<file path="src/rtl/mandelbrot_pkg.sv">
// -----------------------------------------------------------------------------
// mandelbrot_pkg
// Shared constants and types for the Mandelbrot engine and its pixel
// transmitter. Frame geometry and pixel width match the engine's counters.
//
// Contents:
//   H_PIXELS, V_LINES   default frame geometry
//   PIX_BITS            width of one iteration-count pixel
//   X_BITS, Y_BITS      widths of the raster position counters
//   BYTE_W, ENTRY_W     packed byte width and FIFO entry width
//   byte_entry_t        FIFO entry {eol, sof, data}
//   pack_pixels()       places the odd-x pixel above the even-x pixel
// -----------------------------------------------------------------------------
package mandelbrot_pkg;

    localparam int H_PIXELS = 640;
    localparam int V_LINES  = 480;
    localparam int PIX_BITS = 4;
    localparam int X_BITS   = 10;
    localparam int Y_BITS   = 9;

    localparam int BYTE_W   = 2 * PIX_BITS;
    localparam int ENTRY_W  = BYTE_W + 2;

    typedef struct packed {
        logic              eol;
        logic              sof;
        logic [BYTE_W-1:0] data;
    } byte_entry_t;

    // Byte layout: low nibble is the even-x pixel, high nibble the odd-x pixel.
    function automatic logic [BYTE_W-1:0] pack_pixels(
        input logic [PIX_BITS-1:0] odd_pix,
        input logic [PIX_BITS-1:0] even_pix
    );
        return {odd_pix, even_pix};
    endfunction

endpackage

</file>
<file path="src/rtl/mandelbrot_pixel_tx_if.sv">
// -----------------------------------------------------------------------------
// mandelbrot_pixel_tx_if
// Byte stream produced by the pixel transmitter, valid/ready handshake.
//
// Signals:
//   out_data   [7:0] packed pixels: [3:0] even-x pixel, [7:4] odd-x pixel
//   out_sof          byte holds pixels x=0,1 of line 0
//   out_eol          byte holds the last two pixels of a line
//   out_valid        a byte is presented
//   out_ready        sink accepts; transfer when out_valid & out_ready
//
// Modports: master = transmitter side, slave = sink side.
// -----------------------------------------------------------------------------
interface mandelbrot_pixel_tx_if;
    import mandelbrot_pkg::*;

    logic [BYTE_W-1:0] out_data;
    logic              out_sof;
    logic              out_eol;
    logic              out_valid;
    logic              out_ready;

    modport master (
        output out_data,
        output out_sof,
        output out_eol,
        output out_valid,
        input  out_ready
    );

    modport slave (
        input  out_data,
        input  out_sof,
        input  out_eol,
        input  out_valid,
        output out_ready
    );

endinterface

</file>
<file path="src/rtl/mandelbrot_byte_fifo.sv">
// -----------------------------------------------------------------------------
// mandelbrot_byte_fifo
// Synchronous first-word-fall-through FIFO. The head entry is visible on
// pop_data whenever empty is low; after the FIFO drains, pop_data keeps the
// last entry that was popped (zero after reset).
//
// Parameters:
//   DATA_W   entry width
//   DEPTH    number of entries, power of 2, >= 2
//
// Ports:
//   clk, reset        clock, synchronous active-high reset (empties the FIFO)
//   push, push_data   write request and entry; ignored when full unless a pop
//                     happens in the same cycle
//   pop               read request; ignored when empty
//   pop_data          head entry (or last popped entry when empty)
//   full, empty       occupancy flags derived from the registered count
// -----------------------------------------------------------------------------
module mandelbrot_byte_fifo #(
    parameter int DATA_W = 10,
    parameter int DEPTH  = 8
) (
    input  logic              clk,
    input  logic              reset,
    input  logic              push,
    input  logic [DATA_W-1:0] push_data,
    input  logic              pop,
    output logic [DATA_W-1:0] pop_data,
    output logic              full,
    output logic              empty
);

    localparam int PTR_W = $clog2(DEPTH);
    localparam int CNT_W = PTR_W + 1;

    logic [DATA_W-1:0] mem [DEPTH];
    logic [PTR_W-1:0]  wr_ptr;
    logic [PTR_W-1:0]  rd_ptr;
    logic [CNT_W-1:0]  count;
    logic [DATA_W-1:0] last_q;
    logic              do_push;
    logic              do_pop;

    assign empty = (count == '0);
    assign full  = (count == CNT_W'(DEPTH));

    // A pop on a full FIFO frees the slot the simultaneous push writes into.
    assign do_pop  = pop && !empty;
    assign do_push = push && (!full || do_pop);

    assign pop_data = empty ? last_q : mem[rd_ptr];

    // Pointers are PTR_W bits wide, so the increments wrap modulo DEPTH.
    always_ff @(posedge clk) begin
        if (reset) begin
            wr_ptr <= '0;
            rd_ptr <= '0;
            count  <= '0;
            last_q <= '0;
        end else begin
            if (do_push) begin
                wr_ptr <= wr_ptr + 1'b1;
            end
            if (do_pop) begin
                rd_ptr <= rd_ptr + 1'b1;
                last_q <= mem[rd_ptr];
            end
            case ({do_push, do_pop})
                2'b10:   count <= count + 1'b1;
                2'b01:   count <= count - 1'b1;
                default: count <= count;
            endcase
        end
    end

    // Storage carries no reset; only entries between rd_ptr and wr_ptr are live.
    always_ff @(posedge clk) begin
        if (do_push) begin
            mem[wr_ptr] <= push_data;
        end
    end

endmodule

</file>
<file path="src/rtl/mandelbrot_pixel_tx.sv">
// -----------------------------------------------------------------------------
// mandelbrot_pixel_tx
// Receive end of the Mandelbrot engine pixel stream. Tracks the raster
// position of incoming 4-bit iteration counts, packs two pixels per byte,
// buffers the bytes in a small FIFO and sends them on a valid/ready stream.
// The engine cannot be stalled, so bytes that find the FIFO full are dropped
// and a sticky overflow flag is raised instead of back-pressuring.
//
// Parameters:
//   H_PIXELS    pixels per line (even)
//   V_LINES     lines per frame
//   FIFO_DEPTH  byte entries (power of 2, >= 2)
//
// Ports:
//   clk, reset       clock, synchronous active-high reset
//   frame_start      pulse: restart at x=0, y=0 (FIFO contents still drain)
//   pix_valid        one-cycle strobe, one pixel
//   pix_data  [3:0]  iteration count of that pixel
//   tx               byte stream (master): out_data/out_sof/out_eol/
//                    out_valid out, out_ready in
//   x_pos     [9:0]  x of next expected pixel
//   y_pos     [8:0]  y of next expected pixel
//   frame_done       one-cycle pulse after the last pixel of a frame
//   overflow         sticky: a byte was dropped
//   clear_overflow   clears overflow; a simultaneous drop wins
// -----------------------------------------------------------------------------
module mandelbrot_pixel_tx #(
    parameter int H_PIXELS   = mandelbrot_pkg::H_PIXELS,
    parameter int V_LINES    = mandelbrot_pkg::V_LINES,
    parameter int FIFO_DEPTH = 8
) (
    input  logic                              clk,
    input  logic                              reset,
    input  logic                              frame_start,
    input  logic                              pix_valid,
    input  logic [mandelbrot_pkg::PIX_BITS-1:0] pix_data,
    mandelbrot_pixel_tx_if.master             tx,
    output logic [mandelbrot_pkg::X_BITS-1:0]   x_pos,
    output logic [mandelbrot_pkg::Y_BITS-1:0]   y_pos,
    output logic                              frame_done,
    output logic                              overflow,
    input  logic                              clear_overflow
);

    import mandelbrot_pkg::*;

    logic [X_BITS-1:0]   x_cur;
    logic [Y_BITS-1:0]   y_cur;
    logic                x_last;
    logic                y_last;
    logic [PIX_BITS-1:0] nibble;
    logic                push;
    logic                drop;
    byte_entry_t         push_entry;
    byte_entry_t         head_entry;
    logic [ENTRY_W-1:0]  head_bits;
    logic                fifo_full;
    logic                fifo_empty;

    // frame_start takes effect before a pixel arriving in the same cycle, so
    // that pixel is placed at x=0, y=0.
    always_comb begin
        x_cur = frame_start ? '0 : x_pos;
        y_cur = frame_start ? '0 : y_pos;
    end

    assign x_last = (x_cur == X_BITS'(H_PIXELS - 1));
    assign y_last = (y_cur == Y_BITS'(V_LINES - 1));

    // Odd-x pixels complete a byte together with the nibble latched at even x.
    assign push = pix_valid && x_cur[0];

    always_comb begin
        push_entry.eol  = x_last;
        push_entry.sof  = (y_cur == '0) && (x_cur == X_BITS'(1));
        push_entry.data = pack_pixels(pix_data, nibble);
    end

    // A full FIFO only accepts a push when the sink pops in the same cycle
    // (full implies non-empty, so out_ready alone decides).
    assign drop = push && fifo_full && !tx.out_ready;

    always_ff @(posedge clk) begin
        if (reset) begin
            x_pos      <= '0;
            y_pos      <= '0;
            nibble     <= '0;
            frame_done <= 1'b0;
            overflow   <= 1'b0;
        end else begin
            frame_done <= pix_valid && x_last && y_last;
            overflow   <= drop || (overflow && !clear_overflow);

            if (pix_valid) begin
                // Position advances on every pixel, even when its byte is dropped.
                if (x_last) begin
                    x_pos <= '0;
                    y_pos <= y_last ? '0 : y_cur + 1'b1;
                end else begin
                    x_pos <= x_cur + 1'b1;
                    y_pos <= y_cur;
                end
                if (!x_cur[0]) begin
                    nibble <= pix_data;
                end
            end else if (frame_start) begin
                x_pos  <= '0;
                y_pos  <= '0;
                nibble <= '0;
            end
        end
    end

    mandelbrot_byte_fifo #(
        .DATA_W (ENTRY_W),
        .DEPTH  (FIFO_DEPTH)
    ) u_fifo (
        .clk       (clk),
        .reset     (reset),
        .push      (push),
        .push_data (push_entry),
        .pop       (tx.out_ready),
        .pop_data  (head_bits),
        .full      (fifo_full),
        .empty     (fifo_empty)
    );

    assign head_entry   = byte_entry_t'(head_bits);
    assign tx.out_data  = head_entry.data;
    assign tx.out_sof   = head_entry.sof;
    assign tx.out_eol   = head_entry.eol;
    assign tx.out_valid = !fifo_empty;

endmodule

</file>
<file path="src/flat_wrapper.sv">
// flat-port wrapper written by rule: the top's interface ports become plain ports
module mandelbrot_pixel_tx_flat import mandelbrot_pkg::*;
#(
    parameter int H_PIXELS   = mandelbrot_pkg::H_PIXELS,
    parameter int V_LINES    = mandelbrot_pkg::V_LINES,
    parameter int FIFO_DEPTH = 8
)
  (clk, reset, frame_start, pix_valid, pix_data, x_pos, y_pos, frame_done, overflow, clear_overflow, tx_out_data, tx_out_sof, tx_out_eol, tx_out_valid, tx_out_ready);
  mandelbrot_pixel_tx_if tx_i ();
  input  logic clk;
  input  logic reset;
  input  logic frame_start;
  input  logic pix_valid;
  input  logic [mandelbrot_pkg::PIX_BITS-1:0] pix_data;
  output logic [mandelbrot_pkg::X_BITS-1:0] x_pos;
  output logic [mandelbrot_pkg::Y_BITS-1:0] y_pos;
  output logic frame_done;
  output logic overflow;
  input  logic clear_overflow;
  output wire logic [$bits(tx_i.out_data)-1:0] tx_out_data;
  output wire logic [$bits(tx_i.out_sof)-1:0] tx_out_sof;
  output wire logic [$bits(tx_i.out_eol)-1:0] tx_out_eol;
  output wire logic [$bits(tx_i.out_valid)-1:0] tx_out_valid;
  input wire logic [$bits(tx_i.out_ready)-1:0] tx_out_ready;
  assign tx_out_data = tx_i.out_data;
  assign tx_out_sof = tx_i.out_sof;
  assign tx_out_eol = tx_i.out_eol;
  assign tx_out_valid = tx_i.out_valid;
  assign tx_i.out_ready = tx_out_ready;
  mandelbrot_pixel_tx #(.H_PIXELS(H_PIXELS), .V_LINES(V_LINES), .FIFO_DEPTH(FIFO_DEPTH)) u_core (.clk(clk), .reset(reset), .frame_start(frame_start), .pix_valid(pix_valid), .pix_data(pix_data), .tx(tx_i), .x_pos(x_pos), .y_pos(y_pos), .frame_done(frame_done), .overflow(overflow), .clear_overflow(clear_overflow));
endmodule
</file>
<file path="config.mk">
export PLATFORM = ihp-sg13g2
export DESIGN_NAME = mandelbrot_pixel_tx_flat
export DESIGN_NICKNAME = d
export VERILOG_FILES = /design/src/rtl/mandelbrot_pkg.sv /design/src/rtl/mandelbrot_pixel_tx_if.sv /design/src/rtl/mandelbrot_byte_fifo.sv /design/src/rtl/mandelbrot_pixel_tx.sv /design/src/flat_wrapper.sv
export SDC_FILE = /design/constraint.sdc
export NUM_CORES = 1
export LEC_CHECK = 0
export ABC_AREA = 1
export ABC_CLOCK_PERIOD_IN_PS = 3200
export BUFFER_PORTS_ARGS = -buffer_cell sg13g2_buf_2
export CAP_MARGIN = 20
export CORE_ASPECT_RATIO = 0.7
export CORE_MARGIN = 35
export CORE_UTILIZATION = 49
export CTS_CLUSTER_SIZE = 4
export DETAILED_ROUTE_END_ITERATION = 6
export GPL_ROUTABILITY_DRIVEN = 0
export HOLD_SLACK_MARGIN = 0.15
export PLACE_DENSITY_LB_ADDON = 0.05
export SYNTH_ARGS = -nofsm -noshare
export SYNTH_HDL_FRONTEND = slang
export SYNTH_SLANG_ARGS = --single-unit
</file>
<file path="constraint.sdc">
create_clock -name clk -period 3.2 [get_ports clk]
set_input_delay 0.48 -clock clk [delete_from_list [all_inputs] [get_ports clk]]
set_output_delay 0.48 -clock clk [all_outputs]
set_load 0.02 [all_outputs]
</file>
==> results of run 1 <==
## cell type report
type | count | area share
repair buffers | 94 | 0.0530
multi-input cells | 512 | 0.309
clock buffers | 49 | 0.105
flip-flops and latches | 128 | 0.439
inverters | 68 | 0.0285
tie cells | 128 | 0.0651
## power groups by stage
| stage | clock (uW) | sequential (uW) | combinational, uW |
|---|---|---|---|
| after global routing | 2170 | 2410 | 833 |
| after detailed placement | 0 | 2420 | 746 |
| after CTS | 2090 | 2400 | 750 |
| after floorplan | 0 | 2400 | 484 |
| after global placement | 0 | 2420 | 738 |
| final | 2080 | 2400 | 740 |
## cell families (layout without fill, tap and decap cells)
kind of cell | after synthesis | after routing | share of synthesized area
compound gates | 214 | 214 | 0.170
xor+xnor | 2 | 2 | 0.00252
buf+inv | 115 | 211 | 0.0713
flops | 128 | 128 | 0.545
other cells | 1 | 128 | 0.000631
simple gates | 296 | 296 | 0.211
## flip-flops by register name, summed over array words and instances (netlist names), named ones only
| name | cells |
|---|---|
| u_core.u_fifo.mem | 80 |
| u_core.u_fifo.last_q | 10 |
| u_core.x_pos | 10 |
| u_core.y_pos | 9 |
| u_core.nibble | 4 |
| u_core.u_fifo.count | 4 |
| u_core.u_fifo.rd_ptr | 3 |
| u_core.u_fifo.wr_ptr | 3 |
| u_core.frame_done | 1 |
| u_core.overflow | 1 |
## layout by cell type, fill, tap and decap left out, types with 2 or more instances in the layout
cell type	count
buf_1	53
nand2_1	117
nor3_1	22
nand2_2	13
nor2_2	8
nand3_1	33
tiehi	128
o21ai_1	149
buf_8	33
nand4_1	5
xnor2_1	2
nor2_1	63
dfrbpq_1	128
nor3_2	2
a21oi_1	60
nor2b_1	7
buf_2	41
a22oi_1	4
inv_1	62
buf_16	16
nand2b_1	23
inv_4	4
## worst max-delay path by stage
stage / end / slack (ps) / cells after the start
final: tx_out_data[5] / 820 / 9
after global routing: tx_out_data[5] / 660 / 9
after CTS: tx_out_data[5] / 780 / 9
after detailed placement: u_core.u_fifo.mem[6][9] / 920 / 10
after global placement: u_core.u_fifo.mem[6][9] / 970 / 10
after floorplan: tx_out_data[0] / 1830 / 8
## per-layer routing
layer / vias to the layer above / global-route usage / wire (um)
Metal5: - / 0 / 14
Metal4: 3 / 0.00137 / 761
Metal3: 135 / 0.112 / 11800
Metal2: 2511 / 0.140 / 11500
Metal1: 2908 / - / -
## through the flow
stage          instances  total power (uW)  utilization
4_1_cts              979              5240        0.626
6_report             979              5220        0.626
3_5_place_dp         930              3160        0.560
3_3_place_gp         930              3150        0.560
2_1_floorplan        883              2880            -
5_1_grt              979              5420        0.626
==> impl_metrics.json, run 1 <==
{
  "status": "complete, but fails checks",
  "violations": "fanout limit",
  "r2r_slack_ps": 1580,
  "cts_tree": "done",
  "insertion_delay_ps": 370,
  "clkSinkCount": 128,
  "clock.fmax_mhz": 420,
  "crit_path_frequent_cell": "o21ai_1",
  "cts_setup_buffers": 0,
  "drv_fanout": 1,
  "syn2layout_area_growth_pct": 24.1,
  "p_comb_frac": 0.142,
  "grt_pass1_vias": 5593,
  "dp_slack_ps": 925,
  "worstMarginPinSlew_ps": 584,
  "die_h_um": 198,
  "r2r_cells": 9,
  "r2r_end": "u_core.u_fifo.mem[2][6]",
  "p_clk_frac": 0.398,
  "worst_path_largest_cell_delay_ps": 300,
  "core_sq_um": 22800,
  "pwr-share-seq": 0.460,
  "cp_top_family": "compound AO/OA/AOI/OAI gates",
  "holdPathStages": 2,
  "cp.required_ps": 2720,
  "netlist_top_cells_count": "o21ai_1 (149), dfrbpq_1 (128), nand2_1 (117)",
  "rsz0062_at_grt": "false",
  "fillerInstances": 1246,
  "max-clock-path-buffers": 3,
  "worstSetupPathType": "reg -> out",
  "viasPerCell": 5.68,
  "syn-cell-area_sq_um": 11500,
  "synthDistinctLibCells": 28,
  "syn_avg_cell_area_sq_um": 15.2,
  "worst_hold_startpoint": "reset",
  "firstDrtPassIters": 5,
  "rows": 33,
  "n_tap_cell": 0,
  "setup_viol": 0,
  "cts-resized-gates": 0,
  "hold_violations": 0,
  "crit_buf_inv": 4,
  "final_nets": 991,
  "drc_errors": 0,
  "post-dp-hpwl_mm": 18.6,
  "die_w_um": 253,
  "cts_hold_buf": 0,
  "antenna_found_initial": 0,
  "maxCapViolations": 0,
  "area.sequential_sq_um": 6270,
  "min-delay-path-class": "in -> reg",
  "ir_drop_uv": 2910,
  "min_to": "u_core.u_fifo.rd_ptr[0]",
  "fin_skew_ps": 8.53,
  "ios": 42,
  "root_buffer": "buf_8",
  "synthFlopType": "dfrbpq_1",
  "ys_seq_area_frac": 0.545,
  "initial_utilization": 0.504,
  "startpoint_type": "flip-flop",
  "multiInputGateArea_sq_um": 4410,
  "ys_ff_latch": 128,
  "min_period_ps": 2380,
  "yosysTopAreaCellShare": 0.545,
  "swShare": 0.222,
  "synth_cells": 756,
  "synthTopCellsByArea": "dfrbpq_1 (54%), o21ai_1 (12%), nand2_1 (7.4%), a21oi_1 (4.7%), nor2_1 (4.0%)",
  "holdWs_ps": 273,
  "end_kind": "output port",
  "power.density_nw_per_um2": 366,
  "yosysWarnings": 1,
  "drt-initial-drc-count": 247,
  "dpl_cell_area_sq_um": 12800,
  "cts_buffers": 49,
  "grt_max_degree": 17,
  "drt_wl_total_mm": 24.0,
  "min_period_over_period": 0.744,
  "cpMaxStageDelayCell": "o21ai_1",
  "cts.htree.levels": 5,
  "grt_overflow_total": 0,
  "path_max_fanout": 8,
  "die_area_sq_um": 50200,
  "power_leakage_uw": 0.606,
  "grt_pass1_wl_mm": 36.7,
  "yosysTopAreaCell": "dfrbpq_1",
  "ant_nets": 0,
  "io_buffers": 41,
  "drive_gt1_frac": 0.124,
  "vias": 5557,
  "yosysMostFrequentCell": "o21ai_1",
  "arrival_ps": 1900,
  "timing.rr.start": "u_core.x_pos[0]",
  "grtUsageTotal": 0.0627,
  "finalSetupTns_ps": 0,
  "slew_viol_final": 0,
  "diodes": 0,
  "power.internal_uw": 4060,
  "crit_chain": "inv_1 > buf_1 > buf_1 > a21oi_1 > o21ai_1 > o21ai_1 > o21ai_1 > a21oi_1 > buf_2",
  "finalWorstSetupSlack_ps": 819,
  "slew_headroom": 0.767,
  "clkTransAtPathRegs_ps": 20,
  "final_area_sq_um": 14300,
  "wire_per_inst_um": 24.5,
  "p_sw_uw": 1160
}
No activity file was read; power rests on OpenSTA's default activity.
==> run 2, diff against run 1 <==
Settings changed: ABC_CLOCK_PERIOD_IN_PS 3200 to 2400.
Clock period 3.2 ns to 2.4 ns, I/O delays scaled along.
==> run 2 against run 1 <==
Against the previous run:
- the run still ends with fanout limit unresolved
- sequential share of layout area down 0.061 points
- clock power rose by 32%
- critical path depth is the same
- flip-flop and latch count is the same
- global-route usage shrank 0.15 points
- clock skew is 0.84 ps lower
- die area is the same
- critical path type unchanged
- critical endpoint is now tx_out_data[6]
- largest power group unchanged
==> impl_metrics.json, run 2 (same netlist as run 1, synthesis figures left out) <==
{
  "status": "complete, but fails checks",
  "violations": "fanout limit",
  "r2r_end": "u_core.u_fifo.mem[3][2]",
  "final_area_sq_um": 14300,
  "drive_gt1_frac": 0.126,
  "swShare": 0.218,
  "syn2layout_area_growth_pct": 24.2,
  "clock.fmax_mhz": 474,
  "crit_buf_inv": 4,
  "total_power_uw": 6940,
  "die_area_sq_um": 50200,
  "startpoint_type": "flip-flop",
  "slew_viol_final": 0,
  "drv_fanout": 1,
  "clkTransAtPathRegs_ps": 20,
  "holdPathStages": 3,
  "end_kind": "output port",
  "max-clock-path-buffers": 3,
  "ios": 42,
  "grt_overflow_total": 0,
  "antenna_found_initial": 0,
  "final_cell_mix": "o21ai_1 (149), dfrbpq_1 (128), tiehi (128)",
  "dpl_cell_area_sq_um": 12800,
  "pwr-share-seq": 0.462,
  "path_max_fanout": 7,
  "largest-register": "u_core.u_fifo.mem",
  "vias": 5496,
  "p_comb_frac": 0.141,
  "timing.rr.start": "u_core.x_pos[0]",
  "drt_wl_total_mm": 23.2,
  "fillerInstances": 1187,
  "min-delay-path-class": "in -> reg",
  "p_clk_frac": 0.396,
  "ant_nets": 0,
  "slew_headroom": 0.817,
  "crit_chain": "inv_1 > buf_2 > buf_2 > a21oi_1 > o21ai_1 > o21ai_1 > o21ai_1 > a21oi_1 > buf_2",
  "io_buffers": 41,
  "finalSetupTns_ps": 0,
  "final_common_cell": "o21ai_1",
  "crit_end": "tx_out_data[6]",
  "cts_buffers": 49,
  "arrival_ps": 1750,
  "fin_skew_ps": 7.68,
  "drc_errors": 0,
  "fin_cells": 980,
  "worst_path_largest_cell_delay_ps": 280,
  "worstMarginPinSlew_ps": 459,
  "diodes": 0,
  "largest_reg_flops": 80,
  "cpMaxStageDelayCell": "o21ai_1",
  "worstSetupPathType": "reg -> out",
  "grtUsageTotal": 0.0612,
  "final_nets": 992,
  "min_period_ps": 2110,
  "worstSetupPathDepth": 9,
  "maxCapViolations": 0,
  "power.internal_uw": 5420,
  "clkSinkCount": 128,
  "grt_pass1_vias": 5535,
  "viasPerCell": 5.61,
  "cp_top_family": "compound AO/OA/AOI/OAI gates",
  "placed_cells": 930,
  "hold_violations": 0,
  "grt_pass1_wl_mm": 36.3,
  "cts_setup_buffers": 0,
  "ir_drop_uv": 10900,
  "drt-initial-drc-count": 238,
  "grt_max_degree": 17,
  "rsz0062_at_grt": "false",
  "n_tap_cell": 0,
  "cts.htree.levels": 5,
  "firstDrtPassIters": 4,
  "rows": 33,
  "power.density_nw_per_um2": 485,
  "die_h_um": 198,
  "power_leakage_uw": 0.615,
  "die_w_um": 253,
  "r2r_cells": 14,
  "root_buffer": "buf_8",
  "insertion_delay_ps": 360,
  "r2r_slack_ps": 770,
  "cts_tree": "done",
  "p_sw_uw": 1520,
  "wire_per_inst_um": 23.6,
  "reg_top3": "u_core.u_fifo.mem x80, u_core.u_fifo.last_q x10, u_core.x_pos x10",
  "core_sq_um": 22800,
  "post-dp-hpwl_mm": 17.8,
  "cp.required_ps": 2040,
  "initial_utilization": 0.504,
  "min_period_over_period": 0.879,
  "setup_viol": 0
}
-- run 2: final cells by class --
cell class / instances / area (sq um) / share of cell area
timing repair buffer: 95 / 777 / 0.0543
sequential: 128 / 6270 / 0.439
clock buffer: 49 / 1500 / 0.105
tie: 128 / 929 / 0.0650
multi-input combinational: 512 / 4410 / 0.308
inverter: 68 / 406 / 0.0284
-- run 2: metrics by stage --
step	hold WS, ps	setup WS, ps	util
3_5_place_dp	279	531	0.560
5_1_grt	180	124	0.627
4_1_cts	183	274	0.627
3_3_place_gp	277	556	0.560
6_report	200	291	0.627
2_1_floorplan	257	1150	-
-- run 2: worst register-to-register path, delay by kind of cell (launching register included) --
kind	cells	stage delay (ps)
buf+inv	7	600
simple gates	6	550
flops	1	240
compound gates	1	110
-- run 2: worst min path at each step --
stage | slack [ps] | end | startpoint
5_1_grt | 180 | u_core.nibble[3] | pix_data[3]
4_1_cts | 180 | u_core.overflow | clear_overflow
3_5_place_dp | 280 | u_core.u_fifo.mem[6][9] | u_core.u_fifo.mem[6][9]
2_1_floorplan | 260 | flip-flop | u_core.u_fifo.rd_ptr[2]
6_report | 200 | u_core.nibble[1] | pix_data[1]
3_3_place_gp | 280 | u_core.u_fifo.mem[6][6] | u_core.u_fifo.mem[6][6]
-- run 2: metal layers --
layer,GRT usage,routed length [um],vias up
Metal2,0.143,11600,2458
Metal1,-,-,2913
Metal4,0.00120,624,0
Metal5,0,0,-
Metal3,0.105,10900,125
-- run 2: timing repair --
item / 4_1_cts / 5_1_grt
hold buffers: 1 / 0
resized for setup: 0 / 0
hold endpoints to repair: 3 / 0
-- run 2: power groups by stage --
stage,combinational (uW),sequential [uW],clock (uW)
after floorplan,646,3190,0
after global placement,961,3220,0
after detailed placement,985,3230,0
after CTS,995,3210,2770
after global routing,1100,3220,2870
final,980,3210,2750
